**src/rtl/code_lock.sv**
```systemverilog
// code_lock: keypad code checker fed by per-button debounced press levels.
// Converts press edges to digits, checks the code, and enforces a timed lockout.
module code_lock #(
  parameter int unsigned                   NUM_KEYS       = 4,
  parameter int unsigned                   DIGIT_W        = 2,
  parameter int unsigned                   CODE_LEN       = 4,
  parameter logic [CODE_LEN*DIGIT_W-1:0]   CODE           = 8'b00_01_10_11,
  parameter int unsigned                   MAX_TRIES      = 3,
  parameter int unsigned                   LOCKOUT_CYCLES = 100_000_000,
  parameter int unsigned                   ENTRY_TIMEOUT  = 500_000_000
) (
  input  logic                clk,
  input  logic                rst,
  input  logic [NUM_KEYS-1:0] key_pulse,
  input  logic                lock_req,
  output logic                unlocked,
  output logic                fail_pulse,
  output logic                lockout,
  output logic [2:0]          digit_count,
  output logic [2:0]          tries_left
);

  localparam int unsigned EntryW = CODE_LEN * DIGIT_W;
  localparam int unsigned LockW  = (LOCKOUT_CYCLES > 1) ? $clog2(LOCKOUT_CYCLES) : 1;
  localparam int unsigned TimeW  = (ENTRY_TIMEOUT > 1) ? $clog2(ENTRY_TIMEOUT) : 1;

  localparam logic [LockW-1:0] LockLast = LockW'(LOCKOUT_CYCLES - 1);
  localparam logic [TimeW-1:0] TimeLast = TimeW'(ENTRY_TIMEOUT - 1);
  localparam logic [2:0]       TriesMax = 3'(MAX_TRIES);
  localparam logic [2:0]       CodeLen3 = 3'(CODE_LEN);

  localparam logic [2:0] StIdle    = 3'd0;
  localparam logic [2:0] StEntry   = 3'd1;
  localparam logic [2:0] StCheck   = 3'd2;
  localparam logic [2:0] StOpen    = 3'd3;
  localparam logic [2:0] StLockout = 3'd4;

  logic [2:0]          state_q, state_d;
  logic [NUM_KEYS-1:0] key_q;
  logic [EntryW-1:0]   entry_q, entry_d;
  logic [2:0]          count_q, count_d;
  logic [2:0]          tries_q, tries_d;
  logic [LockW-1:0]    lock_cnt_q, lock_cnt_d;
  logic [TimeW-1:0]    timer_q, timer_d;
  logic                unlocked_q, lockout_q, fail_q, fail_d;

  logic [NUM_KEYS-1:0] rise;
  logic [DIGIT_W-1:0]  digit;
  logic                digit_valid;

  always_comb begin
    rise  = key_pulse & ~key_q;
    digit = '0;
    for (int i = 0; i < NUM_KEYS; i++) begin
      if (rise[i]) digit = DIGIT_W'(i);
    end
    // Chords (several simultaneous rises) are dropped rather than guessed at.
    digit_valid = $onehot(rise) && ((state_q == StIdle) || (state_q == StEntry));
  end

  always_comb begin
    state_d    = state_q;
    entry_d    = entry_q;
    count_d    = count_q;
    tries_d    = tries_q;
    lock_cnt_d = lock_cnt_q;
    timer_d    = timer_q;
    fail_d     = 1'b0;
    case (state_q)
      StIdle, StEntry: begin
        if (digit_valid) begin
          entry_d = (entry_q << DIGIT_W) | EntryW'(digit);
          count_d = count_q + 3'd1;
          timer_d = '0;
          state_d = (count_d == CodeLen3) ? StCheck : StEntry;
        end else if (state_q == StEntry) begin
          if (timer_q == TimeLast) begin
            state_d = StIdle;
            count_d = '0;
            timer_d = '0;
          end else begin
            timer_d = timer_q + TimeW'(1);
          end
        end
      end
      StCheck: begin
        count_d = '0;
        entry_d = '0;
        timer_d = '0;
        if (entry_q == CODE) begin
          state_d = StOpen;
          tries_d = TriesMax;
        end else begin
          fail_d     = 1'b1;
          tries_d    = tries_q - 3'd1;
          lock_cnt_d = '0;
          state_d    = (tries_d == 3'd0) ? StLockout : StIdle;
        end
      end
      StOpen: begin
        if (lock_req) state_d = StIdle;
      end
      StLockout: begin
        if (lock_cnt_q == LockLast) begin
          state_d    = StIdle;
          tries_d    = TriesMax;
          lock_cnt_d = '0;
        end else begin
          lock_cnt_d = lock_cnt_q + LockW'(1);
        end
      end
      default: state_d = StIdle;
    endcase
  end

  always_ff @(posedge clk) begin
    if (rst) begin
      state_q    <= StIdle;
      key_q      <= '1;
      entry_q    <= '0;
      count_q    <= '0;
      tries_q    <= TriesMax;
      lock_cnt_q <= '0;
      timer_q    <= '0;
      unlocked_q <= 1'b0;
      lockout_q  <= 1'b0;
      fail_q     <= 1'b0;
    end else begin
      state_q    <= state_d;
      key_q      <= key_pulse;
      entry_q    <= entry_d;
      count_q    <= count_d;
      tries_q    <= tries_d;
      lock_cnt_q <= lock_cnt_d;
      timer_q    <= timer_d;
      unlocked_q <= (state_d == StOpen);
      lockout_q  <= (state_d == StLockout);
      fail_q     <= fail_d;
    end
  end

  assign unlocked    = unlocked_q;
  assign lockout     = lockout_q;
  assign fail_pulse  = fail_q;
  assign digit_count = count_q;
  assign tries_left  = tries_q;

endmodule

```
**config.mk**
```make
export PLATFORM = ihp-sg13g2
export DESIGN_NAME = code_lock
export DESIGN_NICKNAME = d
export VERILOG_FILES = /design/src/rtl/code_lock.sv
export SDC_FILE = /design/constraint.sdc
export NUM_CORES = 1
export LEC_CHECK = 0
export BUFFER_PORTS_ARGS = -buffer_cell sg13g2_buf_2
export CORE_UTILIZATION = 30
export CTS_BUF_LIST = sg13g2_buf_4 sg13g2_buf_8 sg13g2_buf_16
export CTS_CLUSTER_DIAMETER = 80
export CTS_CLUSTER_SIZE = 5
export DETAILED_ROUTE_END_ITERATION = 10
export HOLD_SLACK_MARGIN = 0.1
export SETUP_SLACK_MARGIN = 0.05
export SLEW_MARGIN = 20
export SYNTH_ARGS = -nofsm -noshare
export SYNTH_HDL_FRONTEND = slang
export SYNTH_SLANG_ARGS = --single-unit
```
**constraint.sdc**
```tcl
create_clock -name clk -period 2.35 [get_ports clk]
set_input_delay 0.1175 -clock clk [delete_from_list [all_inputs] [get_ports clk]]
set_output_delay 0.1175 -clock clk [all_outputs]
set_load 0.01 [all_outputs]
```
**Yosys cells after proc, flatten, opt, wreduce, memory -nomap -nowiden**

Index checks and enable logic that the tools add are counted.

- Bits in read-only memories: 0
- Bits in latches: 0
- Register bits: 80
- Memories: 0
- Bits in writable memories: 0
- Input port bits: 7

- Muxes and demuxes: 29
- $lt $le $gt $ge: 0
- Shift operators: 0
- Div/mod/pow operators: 0
- Equal/unequal tests: 16
- Add/sub/neg operators: 7
- $mul: 0
- Bitwise operators: 4
- Reduce and logical (&&, ||, !) cells: 13

Operator list:

| cell | count |
|---|---|
| 29-bit two-way mux | 3 |
| 29-bit one-hot mux with 2 select lines | 1 |
| 27-bit two-way mux | 2 |
| 27-bit one-hot mux with 2 select lines | 1 |
| 3-bit two-way mux | 12 |
| 29-bit by 1-bit adder with 29-bit output (second input constant) | 1 |
| 29-bit == test (second input constant) | 1 |
| 27-bit by 1-bit adder with 27-bit output (second input constant) | 1 |
| 27-bit == test (second input constant) | 1 |
| 8-bit one-hot mux with 2 select lines | 1 |
| 3-bit one-hot mux with 2 select lines | 2 |
| 3-bit one-hot mux with 4 select lines | 1 |
| 3-bit by 2-bit == test with 1-bit output (second input constant) | 3 |
| 3-bit == test (second input constant) | 3 |
| 8-bit by 5-bit == test with 1-bit output (second input constant) | 1 |
| 8-bit two-way mux | 1 |
| 8-bit by 2-bit bitwise OR with 8-bit output | 1 |
| 2-bit AND reduction | 4 |
| 3-bit by 1-bit == test with 1-bit output (second input constant) | 2 |
| 3-bit zero test | 2 |
| 2-bit two-way mux | 3 |
| 2-bit != test (second input constant) | 3 |
| 3-bit != test (second input constant) | 2 |
| 1-bit by 1-bit adder with 2-bit output | 2 |
| 12 further kinds | 15 |

**Depth between registers and ports, before layout**

Gate-level depths: netlist of the first run.

- Word-level depth: 9
- Mapped depth: 11
- Gate-level depth less buffers: 6

**Worst setup path before layout of the first run**

Ideal clock, no wire load.

- Path type: reg2reg
- Start point: register state_q[2]
- End point: register timer_q[24]
- Slack: 1.026 ns
- Arrival: 1.198 ns
- Setup time: 0.126 ns
- Stages on the path, launching flop included: 12
- Clock period less this slack: 1.324 ns
- Cells stage by stage: dfrbpq_1 > buf_4 > or2_1 > buf_4 > nor4_1 > a22oi_1 > buf_4 > and2_1 > buf_4 > buf_4 > o21ai_1 > a21oi_1

- Cells in the longest elaborated chain, start to end: 5
- Elaborated cells on any way between the ends: 11
- Classes of those cells: 3 x eq/ne; 2 x mux; 6 x reduce/logical

Ends and longest elaborated chain:

| element | line | RTL |
|---|---|---|
| start: declaration | 38 | `logic [2:0] state_q, state_d;` |
| start signal: assignment | 118 | `state_q <= StIdle;` |
| start signal: assignment | 129 | `state_q <= state_d;` |
| 3-bit by 1-bit == test with 1-bit output or 3-bit zero test (tied branches) | 58, 69, 76 |  |
| 1-bit logical OR | 58 | `digit_valid = $onehot(rise) && ((state_q == StIdle) \|\| (state_q == StEntry));` |
| 1-bit logical AND | 58 |  |
| 29-bit two-way mux or 3-bit != test (tied branches) | -- |  |
| 29-bit one-hot mux with 2 select lines or 2-bit AND reduction (tied branches) | -- |  |
| end signal: assignment | 135 | `timer_q <= timer_d;` |
| end: declaration | 44 | `logic [TimeW-1:0] timer_q, timer_d;` |

Parallel ways exist; a longest one is shown, timed or not.
A chain may end at the register's enable or synchronous reset.

**Worst setup path in the final report of the first run**

- Start point: input key_pulse[1]
- End point: register timer_q[13]

- Cells in the longest elaborated chain, start to end: 7
- Elaborated cells on any way between the ends: 9
- Classes of those cells: 2 x add/sub; 2 x eq/ne; 2 x mux; 1 x bitwise; 2 x reduce/logical

Ends and longest elaborated chain:

| element | line | RTL |
|---|---|---|
| start: declaration | 14 | `input logic [NUM_KEYS-1:0] key_pulse,` |
| 4-bit bitwise AND (*) | 52 | `rise = key_pulse & ~key_q;` |
| 1-bit by 1-bit adder with 2-bit output (not written as such) (*) | 58 |  |
| 2-bit by 2-bit adder with 3-bit output (not written as such) (*) | 58 |  |
| 3-bit by 1-bit == test with 1-bit output (*) | 58 |  |
| 1-bit logical AND (*) | 58 |  |
| 3-bit != test (no source line) or 29-bit two-way mux (tied branches) | -- |  |
| 2-bit AND reduction (no source line) or 29-bit one-hot mux with 2 select lines (tied branches) | -- |  |

Every way passes the cells marked *; elsewhere a longest branch is shown, timed or not.

==> run summary, run 1 <==
The tools report the DRC marker count from the first detailed-route iteration as 152. The final reports fail on fanout limit. The combined global-route utilization of all metal layers was 4.727%; the number of buffer cells added on primary ports was 15. The well-tap cell count came out at 0. The first global-routing pass estimated 23.21 mm of wire. The end point of the critical path is timer_q[13]$_SDFFE_PP0P_.

The tools report the worst-case clock buffer depth as 2. In this run the worst hold path is classified as input pin to flop. The number of cells on the worst reg-to-reg path is 7.

The logs give 4 for the number of iterations in the first detailed-routing pass and 0 for the max capacitance violation total. The share of the clock period used by the worst path after layout is 74.23%. The worst setup path is captured at a flop.

For the critical path arrival, the log shows 1.91 ns. The finished cells cover 9847 µm². The total grt overflow is 0, and the number of flip-flops and latches in the synthesized netlist is 79.

Combinational logic is responsible for 4.5% of the overall power. The switching power share of the total came out at 16.01%. The clock insertion delay at the later pin of the skew report is 0.30 ns, and the height of the chip is 203.7 µm. The actual slew at the worst max-slew pin is 0.4345 ns. The run finished, with violations left. Buffers inserted during clock tree synthesis total 17. Entering global routing, the biggest net connects 17 pins.

The worst setup slack before clock tree synthesis came out at 0.6821 ns. The logs give 41470 µm² for the floorplan die area and 53.4% for the portion of total power attributed to sequential cells. The synthesis warning total is 1, and the global placer's final weighted congestion is 0.4355. The worst path needs 1.745 ns of the cycle, external delays included. The cell count after synthesis came out at 549. The tools report the post-CTS setup-driven buffer insertion count as 0. The total via count after detailed routing was 3997. The final layout contains routed wiring with a total length of 14.15 mm. The critical register-to-register path endpoint was timer_q[13]$_SDFFE_PP0P_.

0 antenna diodes ended up in the layout. The DRC violations left was 0; the static leakage power was 1170 nW. The critical path in this run is classified as input pin to flop.

After synthesis the cells add up to 8533 µm². In this run the number of H-tree levels came out at 4. Once the floorplan was initialized, standard cells occupied 30.54% of the core.

The biggest cell delay along the critical path works out to 0.35 ns. After the last flow step, the layout net total stands at 659. The overall die width was 203.7 µm; the total negative slack for setup checks was 0 ns. The final setup violation count was 0.

Dividing the detail-routed via count by the number of cells gives 6.140. Measured against its own limit, the worst slew margin works out to 82.67%. The residual antenna-violating net count after detailed routing is 0. The total power density per cell area works out to 352.3 nW/µm². Start of the worst register-to-register path: state_q[2]$_SDFF_PP0_. The sequential share of the synthesized area was 45.36%; the data required time at the worst endpoint was 2.52 ns. The proportion of layout cells with a drive suffix above 1 was 7.220%.

The family with the most delay on the worst path is simple AND/OR/NAND/NOR gates. The max-fanout violation count came out at 1. The internal cell power is 2.912 mW, and the synthesized area per cell is 15.54 µm².

The placed wire-length estimate after detailed placement is 10.61 mm, and the core area is 27940 µm². The run gives 9010 µm² as the post-placement cell area. Number of slew-limit violations in the final report: 0. Setup repair after global routing left no endpoint under its margin. The logic depth of the worst setup path including buffers is 9.

Cell at the slowest stage of the critical path: sg13g2_dlygate4sd3_1. On the final layout, the worst clock skew is 0.006803 ns. The synthesized netlist contains 37 unique library cells. TritonCTS built the clock tree. After floorplanning, the core was divided into 44 placement rows.

In this run the worst path has a maximum fanout of 8. The clock drives 79 sinks. The number of failing hold endpoints at the final stage is 0, and the I/O pin total is 16. Final hold analysis gives a worst-case slack of 0.1439 ns. The tools report the achievable clock frequency as 573.2 MHz. The area added between synthesis and finish is 15.39%. Traced cell by cell, the critical path runs through dlygate4sd3_1 > buf_2 > nor2b_1 > nor4_1 > a22oi_1 > and2_1 > buf_1 > or3_1 > a21oi_1. Clock edge transition at the registers on the reported setup and hold paths: 0.03 ns. Fill cells in the final layout number 1808. The worst setup path is launched from an input pin.

The tree is rooted in a sg13g2_buf_8. The worst ir drop on vdd was 0.003748 V; the switching power was 555.4 µW. The final critical-path setup slack is 0.6055 ns, and the slack of the worst reg-to-reg path is 0.71 ns. The number of antenna violations at the first check in global routing is 0, and the via count of the first global-routing pass is 4004. The tools report the portion of total power attributed to the clock network as 42.0%.

The startpoint of the most critical setup path was key_pulse[1]. For the quantity of hold-fixing buffers added after cts, the log shows 5. The count of cells resized by post-cts repair was 0; the detailed-route wire length per cell was 21.73 µm. The worst path buffer plus inverter count was 3.
-- state kept, by name, summed over array words and instances, names as in the netlist --
| register | flops |
|---|---|
| state_q | 3 |
| key_q | 4 |
| entry_q | 8 |
| timer_q | 29 |
| lock_cnt_q | 27 |
| digit_count | 3 |
| tries_left | 3 |
| unlocked | 1 |
| fail_pulse | 1 |
-- layer usage --
metal	global-route usage (%)	share of wire [%]	wire, µm
Metal5	0	0.021	3
Metal4	0	2.1	300
Metal3	7.694	46	6451
Metal2	11.62	52	7392
-- synthesized netlist by cell type (all sizes together) --
cell type / instances / area [µm²]
inv: 19 / 103.4
nand4: 30 / 326.6
nand3b: 12 / 152.4
a221oi: 4 / 58.06
or4: 2 / 29.03
tiehi: 1 / 7.258
xor2: 5 / 72.58
o21ai: 34 / 308.4
xnor2: 16 / 232.2
nand2: 40 / 297.6
nor3: 17 / 161.5
mux2: 13 / 235.9
nand3: 41 / 372.0
nor4: 12 / 185.1
nand2b: 14 / 127.0
a22oi: 5 / 54.24
or3: 8 / 103.4
nor2: 56 / 413.7
dfrbpq: 79 / 3870
a21oi: 45 / 424.6
and4: 6 / 87.09
buf: 36 / 384.7
nor2b: 11 / 103.4
and2: 22 / 199.6
and3: 6 / 76.20
or2: 12 / 108.9
a21o: 3 / 38.10
-- stage by stage --
stage / util (%) / total power, mW / cells
4_1_cts: 35.24 / 3.487 / 651
5_1_grt: 35.24 / 3.562 / 651
2_1_floorplan: - / 1.994 / 627
3_3_place_gp: 32.25 / 2.017 / 628
3_5_place_dp: 32.25 / 2.020 / 628
6_report: 35.24 / 3.469 / 651
-- power by group through the flow --
stage / combinational, mW / sequential [mW] / clock (mW)
after detailed placement: 0.150 / 1.87 / 0
after CTS: 0.156 / 1.85 / 1.48
after global routing: 0.177 / 1.86 / 1.53
after global placement: 0.147 / 1.87 / 0
final: 0.158 / 1.85 / 1.46
after floorplan: 0.128 / 1.87 / 0
-- worst reg2reg max path, stage delays in order, from the launching register on --
cell and delay, ns:
sg13g2_dfrbpq_1 0.25, sg13g2_or2_1 0.19, sg13g2_nor4_1 0.17, sg13g2_a22oi_1 0.28, sg13g2_and2_1 0.18, sg13g2_buf_1 0.18
sg13g2_or3_1 0.18, sg13g2_a21oi_1 0.07
-- worst min-delay path by stage --
stage                       startpoint  depth (start not counted)                       to
2_1_floorplan             key_pulse[0]                          1      key_q[0]$_SDFF_PP1_
3_3_place_gp   timer_q[1]$_SDFFE_PP0P_                          2  timer_q[1]$_SDFFE_PP0P_
3_5_place_dp   timer_q[1]$_SDFFE_PP0P_                          2  timer_q[1]$_SDFFE_PP0P_
4_1_cts                       lock_req                          5      unlocked$_SDFF_PP0_
5_1_grt                       lock_req                          5      unlocked$_SDFF_PP0_
6_report                      lock_req                          5      unlocked$_SDFF_PP0_
-- placed cells by master (no fill, tap or decap), drive strengths merged --
master,n
nor3,17
mux2,13
nor4,12
a21oi,45
dfrbpq,79
o21ai,34
or3,8
nand4,30
inv,20
nand3b,12
nor2,56
tiehi,79
and2,22
a221oi,4
a21o,3
nor2b,11
or2,12
nand2,40
buf,54
a22oi,5
nand3,41
and4,6
and3,6
nand2b,14
xnor2,16
or4,2
dlygate4sd3,5
xor2,5
-- layout make-up --
class / instances / area [µm²] / share of cell area, %
Clock buffer: 17 / 749.3 / 7.610
Clock inverter: 1 / 5.443 / 0.05528
Inverter: 19 / 103.4 / 1.050
Multi-Input combinational cell: 414 / 4168 / 42.33
Sequential cell: 79 / 3870 / 39.30
Tie cell: 79 / 573.4 / 5.823
Timing Repair Buffer: 42 / 377.4 / 3.833
-- cell families after synthesis --
family / count (synthesis) / share of synthesized area (%)
AND/OR/NAND/NOR: 289 / 32.15
buffers and inverters: 55 / 5.720
XOR/XNOR: 21 / 3.572
AO/OA/AOI/OAI: 91 / 10.35
multiplexers: 13 / 2.764
flip-flops: 79 / 45.36
other: 1 / 0.08505
Power figures use the tool's default switching activity.
==> run 2: changes to the inputs <==
- clock period: 2.35 -> 1.8 ns (I/O delays scaled with it)
==> run 2 against run 1 <==
- the run still ends with fanout limit unresolved
- sequential share of layout area shrank 0.41 points
- total power grew 31%
- clock power grew 29%
- die area did not move
- worst setup slack got worse by 0.48 ns
- highest routed layer is now Metal4
==> run summary, run 2 (synthesis gave the netlist of run 1 again) <==
The final setup violation count came out at 0 (unchanged). The total via count after detailed routing came out at 3950 (-1.2%). The total of fill cells in the finished design is 1805 (-0.17%).

The kind of critical path is input pin to flop. Setup repair after global routing left no endpoint under its margin. The area of the multi-input gates was 4168 µm² (unchanged); the quantity of hold-fixing buffers added after cts was 5 (unchanged). The post-CTS setup-driven buffer insertion count is 0 (unchanged), and the first-pass GRT wire length is 23.64 mm (+1.9%). Cell at the slowest stage of the critical path: sg13g2_dlygate4sd3_1. The via density per instance is 5.949 (-3.1%).

Height of the chip: 203.7 µm (unchanged). The final reports fail on fanout limit. Combined global-route utilization of all metal layers: 4.818% (+0.092 points). The run gives 6.430 mm (-0.33%) as the detailed-routed wire length on Metal3. The portion of total power attributed to sequential cells is 53.5% (about the same), and the well-tap cell count is 0 (unchanged). DRC marker count from the first detailed-route iteration: 204 (+34%). The number of failing hold endpoints at the final stage is 0 (unchanged), and the actual slew at the worst max-slew pin is 0.3597 ns (-0.07478 ns). The worst ir drop on vdd was 0.005205 V (+39%); the total grt overflow was 0 (unchanged). The flow ran to the end, but the final reports show violations. The I/O pin total was 16 (unchanged); the switching power share of the total was 15.92% (-0.095 points). The tools report the clock insertion delay at the later pin of the skew report as 0.31 ns (about the same).

The clock edge transition at the registers on the reported setup and hold paths was 0.03 ns (about the same); the maximum fanout along the worst path was 8 (unchanged). The highest metal layer carrying signal wires in the routed design is Metal4. The tools report the max capacitance violation total as 0 (unchanged). The tools report the root buffer cell as sg13g2_buf_8. For the critical path arrival, the log shows 1.87 ns (-0.04 ns). Register containing the most flip-flops in the final layout: timer_q. The DRC violations left is 0 (unchanged), and the core area is 27940 µm² (unchanged). For the data required time at the worst endpoint, the log shows 1.99 ns (-0.53 ns). The tools report the worst setup skew after layout as 0.02755 ns (+0.02075 ns).

For the switching power, the log shows 720.8 µW (+30%). STA classifies the critical path startpoint as an input pin. The run gives 85.65% (+3.0 points) as the max-slew headroom at the worst pin.

Worst-case clock buffer depth: 2 (unchanged). The total negative slack for setup checks is 0 ns (unchanged), and the count of clock tree sinks is 79 (unchanged). The area added between synthesis and finish was 16.61%.

TritonCTS built the clock tree. The floorplan die area came out at 41470 µm² (unchanged). In the layout the commonest cells are 79 x sg13g2_dfrbpq_1, 79 x sg13g2_tiehi, 54 x sg13g2_nor2_1, 42 x sg13g2_a21oi_1, 41 x sg13g2_nand3_1. Count of H-tree levels built during CTS: 4 (unchanged). The tools report the number of iterations in the first detailed-routing pass as 4 (unchanged).

The biggest cell delay along the critical path is 0.34 ns (about the same), and the overall die width is 203.7 µm (unchanged). Largest net degree at the start of global routing: 17 (unchanged). The worst hold-check path type was input pin to flop. The number of antenna violations at the first check in global routing came out at 0 (unchanged). Walking the worst path, the cells encountered are dlygate4sd3_1 > buf_2 > nor2b_2 > buf_1 > nor2_1 > a21oi_1 > a21o_1 > buf_1 > mux2_1 > and2_1.

The clock period could shrink to 1.677 ns. For the number of cell rows, the log shows 44 (unchanged). The largest registers in the layout are timer_q (29), lock_cnt_q (27), entry_q (8). The tools report the max-fanout violation count as 1 (unchanged).

The tools report the internal cell power as 3.807 mW (+31%). For the post-layout total power, the log shows 4.529 mW (+31%). The combinational cell fraction of total power is 4.7% (+0.2 points), and the number of buffers added by the clock tree synthesis step is 17 (unchanged). The post-layout net count was 672 (+2.0%). The number of buffer cells added on primary ports is 15 (unchanged), and the total power density per cell area is 455.1 nW/µm² (+29%). For the number of antenna cells inserted, the log shows 0 (unchanged). The number of slew-limit violations in the final report was 0 (unchanged); the achievable clock frequency was 596.4 MHz. The detailed-route wire length per cell is 21.57 µm (-0.73%). Capturing element type of the critical path: a flop.

The tools report the Metal2 wire length as 7.591 mm (+2.7%). The via count of the first global-routing pass came out at 4033 (+0.72%). The flip-flop count of the largest register, all copies and words added was 29 (unchanged). In the finished design, the share of the clock period the worst path needs comes to 93.16%. The starting density of the core came out at 30.54% (unchanged).

The cell that appears most often on the critical path is sg13g2_buf_1. The tools report the Metal4 wire length as 304 µm (+1.3%). The run gives 0 (unchanged) as the count of cells resized by post-cts repair. The static leakage power was 1166 nW (-0.36%); the flip-flop and latch area was 3870 µm² (unchanged). The residual antenna-violating net count after detailed routing was 0 (unchanged); the proportion of layout cells with a drive suffix above 1 was 7.380% (+0.16 points). The tools report the total detailed-routing wirelength as 14.33 mm (+1.3%).

The placed wire-length estimate after detailed placement was 10.95 mm (+3.2%). The tools report the portion of total power attributed to the clock network as 41.8% (-0.2 points). The global placer's final weighted congestion is 0.4381 (+0.60%).
==> run 2: cell types whose count changed in the layout (fill, tap and decap cells not counted), sizes merged <==
cell	before	now
buf	54	67
==> run 2: per-stage QoR <==
step / hold slack [ns] / utilization (%) / setup WS [ns] / std cells / instance area [µm²]
3_5_place_dp: 0.2736 / 32.62 / 0.2142 / 641 / 9114
4_1_cts: 0.1090 / 35.61 / 0.1596 / 664 / 9950
6_report: 0.1200 / 35.61 / 0.1232 / 664 / 9950
3_3_place_gp: 0.2720 / 32.62 / 0.2314 / 641 / 9114
2_1_floorplan: 0.1952 / - / 0.4757 / 627 / 9099
5_1_grt: 0.1150 / 35.61 / 0.06997 / 664 / 9950
==> run 2: critical path: cells and delay by family <==
family	cells	cell delay, ns
AOI/OAI and AO/OA	2	0.44
buffers and inverters	4	0.79
muxes	1	0.21
and+or+nand+nor	3	0.33
==> run 2: area by class of cell <==
type | count | share of cell area, %
repair buffers | 55 | 4.832
clock inverters | 1 | 0.05470
multi-input cells | 414 | 41.89
clock buffers | 17 | 7.531
tie cells | 79 | 5.762
inverters | 19 | 1.039
flip-flops and latches | 79 | 38.90
==> run 2: power by group through the flow <==
| stage | Clock [mW] | Sequential (mW) | Combinational (mW) |
|---|---|---|---|
| CTS | 1.92 | 2.42 | 0.209 |
| global placement | 0 | 2.44 | 0.201 |
| global route | 2.01 | 2.42 | 0.237 |
| detailed placement | 0 | 2.44 | 0.202 |
| finish | 1.89 | 2.42 | 0.212 |
| floorplan | 0 | 2.44 | 0.167 |
==> run 2: final timing paths <==
path,slack [ns],startpoint,end,cells past startpoint
hold / removal,0.12,lock_req,unlocked$_SDFF_PP0_,5
setup / recovery,0.12,key_pulse[2],entry_q[6]$_SDFFE_PP0P_,10
hold reg to reg,0.30,timer_q[24]$_SDFFE_PP0P_,timer_q[24]$_SDFFE_PP0P_,2
setup reg to reg,0.20,key_q[2]$_SDFF_PP1_,entry_q[6]$_SDFFE_PP0P_,8
==> run 2: layer usage <==
| metal | vias up | track usage [%] |
|---|---|---|
| Metal5 | - | 0 |
| Metal4 | 0 | 0 |
| Metal3 | 62 | 7.727 |
| Metal2 | 1754 | 12.00 |
| Metal1 | 2134 | - |
